### src/rtl/alu_pipe.sv
// rtl/alu_pipe.sv - pipelined ALU with valid/ready input and valid/yumi output handshake
// Build option: ALU_PIPE_SAT_EN makes add/sub saturate instead of wrapping.
module alu_pipe #(
   parameter int width_p   = 8,
   parameter int latency_p = 2
) (
   input  logic               clk_i,
   input  logic               reset_n_i,
   input  logic               v_i,
   output logic               ready_o,
   input  logic [2:0]         sel_i,
   input  logic [width_p-1:0] a_i,
   input  logic [width_p-1:0] b_i,
   output logic               v_o,
   input  logic               yumi_i,
   output logic [width_p-1:0] res_o,
   output logic               carry_o,
   output logic               zero_o
);

   localparam int sh_w_lp = $clog2(width_p);

   logic [width_p:0]     add_w;
   logic [width_p:0]     sub_w;
   logic [sh_w_lp-1:0]   shamt;
   logic [width_p-1:0]   alu_res;
   logic                 alu_carry;
   logic                 alu_zero;

   logic [latency_p-1:0] valid_q;
   logic [latency_p-1:0] carry_q;
   logic [latency_p-1:0] zero_q;
   logic [width_p-1:0]   res_q [latency_p];
   logic [latency_p-1:0] stage_rdy;
   logic                 all_full;

   always_comb begin
      add_w     = {1'b0, a_i} + {1'b0, b_i};
      sub_w     = {1'b0, a_i} - {1'b0, b_i};
      shamt     = b_i[sh_w_lp-1:0];
      alu_res   = '0;
      alu_carry = 1'b0;
      case (sel_i)
         3'b000: begin
            alu_carry = add_w[width_p];
`ifdef ALU_PIPE_SAT_EN
            alu_res   = add_w[width_p] ? '1 : add_w[width_p-1:0];
`else
            alu_res   = add_w[width_p-1:0];
`endif
         end
         3'b001: begin
            // the extra top bit of the widened difference is the borrow
            alu_carry = sub_w[width_p];
`ifdef ALU_PIPE_SAT_EN
            alu_res   = sub_w[width_p] ? '0 : sub_w[width_p-1:0];
`else
            alu_res   = sub_w[width_p-1:0];
`endif
         end
         3'b010:  alu_res = a_i & b_i;
         3'b011:  alu_res = a_i | b_i;
         3'b100:  alu_res = a_i ^ b_i;
         3'b101:  alu_res = a_i << shamt;
         3'b110:  alu_res = a_i >> shamt;
         default: alu_res = {{(width_p-1){1'b0}}, (a_i < b_i)};
      endcase
      alu_zero = (alu_res == '0);
   end

   // A stage may load when some stage at or after it is empty, or the output is taken.
   always_comb begin
      stage_rdy = '0;
      all_full  = 1'b1;
      for (int i = 0; i < latency_p; i++) begin
         all_full = 1'b1;
         for (int j = i; j < latency_p; j++) begin
            all_full = all_full & valid_q[j];
         end
         stage_rdy[i] = ~all_full | yumi_i;
      end
   end

   always_ff @(posedge clk_i or negedge reset_n_i) begin
      if (!reset_n_i) begin
         valid_q <= '0;
         carry_q <= '0;
         zero_q  <= '0;
         for (int i = 0; i < latency_p; i++) begin
            res_q[i] <= '0;
         end
      end else begin
         if (stage_rdy[0]) begin
            valid_q[0] <= v_i;
            if (v_i) begin
               res_q[0]   <= alu_res;
               carry_q[0] <= alu_carry;
               zero_q[0]  <= alu_zero;
            end
         end
         // data registers only load real ops, so the output holds its last result while idle
         for (int i = 1; i < latency_p; i++) begin
            if (stage_rdy[i]) begin
               valid_q[i] <= valid_q[i-1];
               if (valid_q[i-1]) begin
                  res_q[i]   <= res_q[i-1];
                  carry_q[i] <= carry_q[i-1];
                  zero_q[i]  <= zero_q[i-1];
               end
            end
         end
      end
   end

   assign ready_o = stage_rdy[0];
   assign v_o     = valid_q[latency_p-1];
   assign res_o   = res_q[latency_p-1];
   assign carry_o = carry_q[latency_p-1];
   assign zero_o  = zero_q[latency_p-1];

endmodule
### config.mk
export PLATFORM = ihp-sg13g2
export DESIGN_NAME = alu_pipe
export DESIGN_NICKNAME = d
export VERILOG_FILES = /design/src/rtl/alu_pipe.sv
export SDC_FILE = /design/constraint.sdc
export NUM_CORES = 1
export LEC_CHECK = 0
export BUFFER_PORTS_ARGS = -buffer_cell sg13g2_buf_2
export CORE_AREA = 20 20 193 127
export DETAILED_ROUTE_END_ITERATION = 10
export DIE_AREA = 0 0 213 147
export PLACE_DENSITY = 0.46
export SYNTH_ARGS = -nofsm -noshare
export SYNTH_HDL_FRONTEND = slang
export SYNTH_SLANG_ARGS = --single-unit
### constraint.sdc
create_clock -name clk_i -period 4.09 [get_ports clk_i]
set_input_delay 0.2045 -clock clk_i [delete_from_list [all_inputs] [get_ports clk_i]]
set_output_delay 0.2045 -clock clk_i [all_outputs]
set_load 0.02 [all_outputs]
Word level (Yosys, flattened, before mapping)
Index checks and enable logic that the tools add are counted.
{"block": "op_classes", "n_eq_ne": 6, "multipliers": 0, "shifts": 2, "add_sub_neg": 2, "mux": 2, "order_cmp": 1, "n_reduce_logical": 4, "bitwise": 8, "div_mod_pow": 0}
{"op": "$pmux W8 S7", "count": 1}
{"op": "$add A8 B8 Y9", "count": 1}
{"op": "$eq A3 B3 Y1 const B", "count": 3}
{"op": "$sub A8 B8 Y9", "count": 1}
{"op": "$and A8 B8 Y8", "count": 1}
{"op": "$logic_not A8 Y1", "count": 1}
{"op": "$lt A8 B8 Y1", "count": 1}
{"op": "$or A8 B8 Y8", "count": 1}
{"op": "$shl A8 B3 Y8", "count": 1}
{"op": "$shr A8 B3 Y8", "count": 1}
{"op": "$xor A8 B8 Y8", "count": 1}
{"op": "$eq A3 B2 Y1 const B", "count": 2}
{"op": "$reduce_and A2 Y1", "count": 2}
{"op": "$eq A3 B1 Y1 const B", "count": 1}
{"op": "$logic_not A3 Y1", "count": 1}
{"op": "$not A1 Y1", "count": 2}
{"op": "$or A1 B1 Y1", "count": 2}
{"op": "$pmux W1 S2", "count": 1}
{"op": "$and A1 B1 Y1", "count": 1}
{"block": "word_totals", "ram_bits": 0, "reg_bits": 22, "input_bits": 23, "latch_bits": 0, "rom_bits": 0, "n_memories": 0}

Logic depth before layout (Yosys ltp)
{"block": "logic_depth", "word_depth": 4, "mapped_depth": 10, "mapped_depth_nobuf": 8}

Worst setup path before layout
Ideal clock, no wire load.
{"block": "synth_timing", "path_type": "input to register", "from": "input port b_i[0]", "to": "register zero_q[0]", "path_buffers": 1, "setup_time_ns": 0.129, "arrival_ns": 1.373, "required_time_ns": 3.961, "path_slack_ns": 2.588, "stages": 9, "path_cell_list": "buf_16 > a21o_1 > a221oi_1 > o21ai_1 > a21oi_1 > mux2_1 > a221oi_1 > nand4_1 > o21ai_1"}
{"block": "synth_via", "elab_chain_len": 3, "elab_cells_between_ends": 10, "cone_classes": "2 x add/sub; 1 x order compare; 2 x shift; 1 x mux; 3 x bitwise; 1 x reduce/logical"}
{"item": "start: declaration", "line": "13", "text": "input logic [width_p-1:0] b_i,"}
{"item": "$sub A8 B8 Y9, or another cell as far along", "line": "39", "text": "sub_w = {1'b0, a_i} - {1'b0, b_i};"}
{"item": "$pmux W8 S7 (*)", "line": "43", "text": "case (sel_i)"}
{"item": "$logic_not A8 Y1 (*)", "line": "68", "text": "alu_zero = (alu_res == '0);"}
{"item": "end signal: assignment", "line": "98", "text": "zero_q[0] <= alu_zero;"}
{"item": "end signal: indexed assignment", "line": "108", "text": "zero_q[i] <= zero_q[i-1];"}
{"item": "end: declaration", "line": "32", "text": "logic [latency_p-1:0] zero_q;"}
Mark *: on every way between the ends. The rest lies on a longest branch, timed or not.
A chain may end at the register's enable or synchronous reset.

Worst setup path in the final report
Ends and elaborated chain as after synthesis.

==> flow_results.org <==
** Synthesis
- The synthesized netlist occupies a cell area of 4756 µm².
- In this run, synthesis produced a sequential element count of 22.
- For this run, the number of Yosys warnings is 1.
- Post-synthesis net count :: 390
- For this run, the register share of the synthesized area comes to 0.2266.
- Synthesized netlist cell count :: 367
- For this run, the leading register cell type out of synthesis is sg13g2_dfrbpq_1.
- Average size of a mapped cell :: 12.96 µm²
- Count of distinct cell types in the synthesized netlist :: 35

** Routing
- Dividing the detail-routed wire length by the instance count gives 30.12 µm.
- DRT antenna net count :: 0
- Routed vias/inst :: 6.606
- Iteration count of the initial detailed-routing pass :: 4
- DRC violation total after the first TritonRoute iteration :: 121
- Total number of vias :: 2,649
- Number of design rule violations left after detail routing :: 0
- For this block, the routed nets add up to 12.08 mm of wire.

** Finish
- Number of fillers in the final layout :: 1,257
- Summing all multi-input logic gate instances after layout gives 3152 µm².
- Relative to the synthesized area, the layout overhead comes to 5.303%.
- Measured on the finished design, the core utilization comes to 0.2840.
- Total number of nets in the final design :: 424
- In the final layout, the share of cells above drive strength 1 is 0.1097.
- Register cell area after layout :: 1078 µm²
- Ant. Diodes :: 0
- The finished cells cover 5008 µm².

** Floorplanning
- Effective utilization at floorplan :: 0.2697
- Die Span Y :: 147 µm
- During tapcell insertion the tool placed 0 well taps.
- In this run the count of I/O pins placed on the die edge is 35.
- Floorplan die width :: 213 µm
- Standard cell core area :: 17,640 µm²
- The die covers 31,310 µm².
- Total number of placement rows :: 27

** Hold path
- The worst hold path was traced through 2 stages.
- The min-delay analysis places its worst path in the category in -> reg.

** Setup path
- CP Cell Sequence :: buf_2, buf_1, buf_1, buf_1, mux2_1, mux2_1, nor2_1, nor3_1, nor4_1, and4_1, nand4_1, o21ai_1
- STA puts the critical path data arrival time at 2.12 ns.
- Counting cells, the worst reg-to-reg path comes to 8.
- Along the worst path, the maximum fanout reaches 8.
- Startpoint type of the worst setup path :: primary input
- Among cell families on the critical path, the largest total delay comes from simple AND/OR/NAND/NOR gates.
- By startpoint and endpoint, the worst setup path is classified as in -> reg.
- STA classifies the critical path endpoint as a flop.
- Together, buffers and inverters on the worst path number 4.
- Longest individual stage delay on the worst path :: 0.29 ns
- Data on the critical path is required at its endpoint by 4.10 ns.
- Slowest cell on the critical path :: sg13g2_nor4_1
- Cell depth of the worst setup path :: 12
- Most frequent CP cell :: sg13g2_buf_1

** Global routing
- The number of antenna violations at the first check in global routing is 0.
- Summed over all layers, the global routing overflow is 0.
- Via count of the first global-routing pass :: 2,942
- Entering global routing, the biggest net connects 9 pins.
- Overall Global Routing Usage :: 0.05216
- Global-route wire length before repair :: 18.85 mm

** Placement
- The count of buffers added on input and output ports is 34.
- Once placement finished, the instance area stood at 4879 µm².
- Placed wire-length estimate :: 10.04 mm
- Routability-driven placement finished with a final weighted congestion of 0.4896.
- Before CTS, the worst setup slack after placement is 1.868 ns.

** STA
- Setup violations remaining at the end of the flow were counted as 0.
- Max-fanout violation count :: 0
- Dividing the final minimum period by the clock period gives 0.5149.
- Setup repair after global routing missed its margin :: no
- Worst-case setup margin in the final layout :: 1.984 ns
- At the pin with the least slew margin, the transition time is 0.3876 ns.
- The total count of max-transition violations in the final report was 0.
- Setup TNS Final :: 0 ns
- Layout Skew :: 0.0009369 ns
- Final Hold Viols :: 0
- Relative slew margins :: 0.8454
- Timing would allow up to 0.4748 GHz.
- Shortest clock period the worst path allows after layout :: 2.106 ns

** CTS
- Counting the buffers created by CTS gives 5.
- The number of setup buffers added after CTS is 0.
- The later pin in the worst-skew pair is clocked with a latency of 0.14 ns.
- Count of hold buffers inserted by post-cts repair :: 0
- Clock sink total :: 22
- The clock passes through at most 2 buffers.
- Root Driver :: sg13g2_buf_8
- CTS tree :: done
- The number of gates resized after CTS was 0.
- H-tree lvl count :: 2
- Clock-pin slew was measured on the worst setup and hold paths at 0.03 ns.

** Flow run
- Max-cap violation count :: 0

** Power and ir drop
- IR analysis of the VDD net gives a maximum drop of 1.680 mV.
- Overall power of the completed layout :: 715.1 µW
- In this run the power density over the cells is 142.8 nW/µm².
- Summed over all cells, the static leakage comes to 0.8021 µW.

** Run status
- Status :: complete, no violations
## flip-flops by register name, summed over array words and instances (netlist names)
register / flops
zero_q: 2
valid_q: 2
res_o: 8
res_q: 8
carry_q: 2
## area by class of cell
type,instances,area share
clock inverter,2,0.002174
inverter,12,0.01449
multi-input combinational,289,0.6293
sequential,22,0.2152
clock buffer,5,0.02355
timing repair buffer,71,0.1152
## power by group
group          total (µW)  switching [µW]  internal, µW
logic                 209             119          90.1
registers             357            12.5           345
clock network         149            56.4          91.6
## synthesized netlist by cell type (all sizes together) (4+ instances only)
cell type | count | area share
a22oi | 10 | 0.023
xnor2 | 4 | 0.012
o21ai | 40 | 0.076
nor3 | 14 | 0.028
nand3 | 9 | 0.017
mux4 | 4 | 0.032
mux2 | 29 | 0.11
nand2 | 34 | 0.052
nand2b | 20 | 0.039
buf | 44 | 0.095
and3 | 5 | 0.013
nor4 | 5 | 0.011
nor2b | 17 | 0.032
inv | 12 | 0.015
a221oi | 17 | 0.052
xor2 | 4 | 0.012
or2 | 4 | 0.0076
nand3b | 4 | 0.011
dfrbpq | 22 | 0.23
a21oi | 11 | 0.021
nand4 | 10 | 0.023
a21o | 5 | 0.013
and2 | 11 | 0.021
nor2 | 29 | 0.045
## stage by stage
step,hold WS (ns),cells
floorplan,0.2605,367
global placement,0.2776,394
detailed placement,0.2784,394
CTS,0.2242,401
global route,0.2327,401
finish,0.2308,401
## cells by family after synthesis
family	after synthesis	share of synthesized area
mux	33	0.1427
simple gates	165	0.3102
buf+inv	56	0.1107
compound gates	83	0.1854
xor+xnor	8	0.02442
flops	22	0.2266
## cell usage in the layout (no fill, tap or decap), drive strengths merged
cell type,count
a21o,5
xnor2,4
buf,76
nand3,9
a221oi,17
xor2,4
and2,11
mux4,4
a21oi,11
inv,14
a22oi,10
mux2,29
nand2b,20
and3,5
and4,1
nor4,5
nor2b,17
dfrbpq,22
nand4,10
nand3b,4
or4,2
o21ai,40
or2,4
nor3,14
nand2,34
nor2,29
## path summary, 6_finish.rpt
kind	slack, ns	from	endpoint
max	1.98	b_i[0]	zero_q[0]$_DFFE_PN0P_
min in group asynchronous	0.31	reset_n_i	res_o[5]$_DFFE_PN0P_
min reg2reg	0.28	res_q[12]$_DFFE_PN0P_	res_q[12]$_DFFE_PN0P_
min	0.23	v_i	valid_q[0]$_DFFE_PN0P_
max reg2reg	2.62	valid_q[1]$_DFFE_PN0P_	zero_q[0]$_DFFE_PN0P_
max in group asynchronous	3.48	reset_n_i	res_q[14]$_DFFE_PN0P_
## routing by layer
| layer | share of wire | vias to the layer above | global-route usage | wire, µm |
|---|---|---|---|---|
| Metal5 | 0 | - | 0 | 0 |
| Metal4 | 0.0076 | 0 | 0 | 92 |
| Metal3 | 0.56 | 19 | 0.1058 | 6747 |
| Metal2 | 0.43 | 1252 | 0.1015 | 5237 |
| Metal1 | - | 1378 | - | - |
Power figures use the tool's default switching activity.
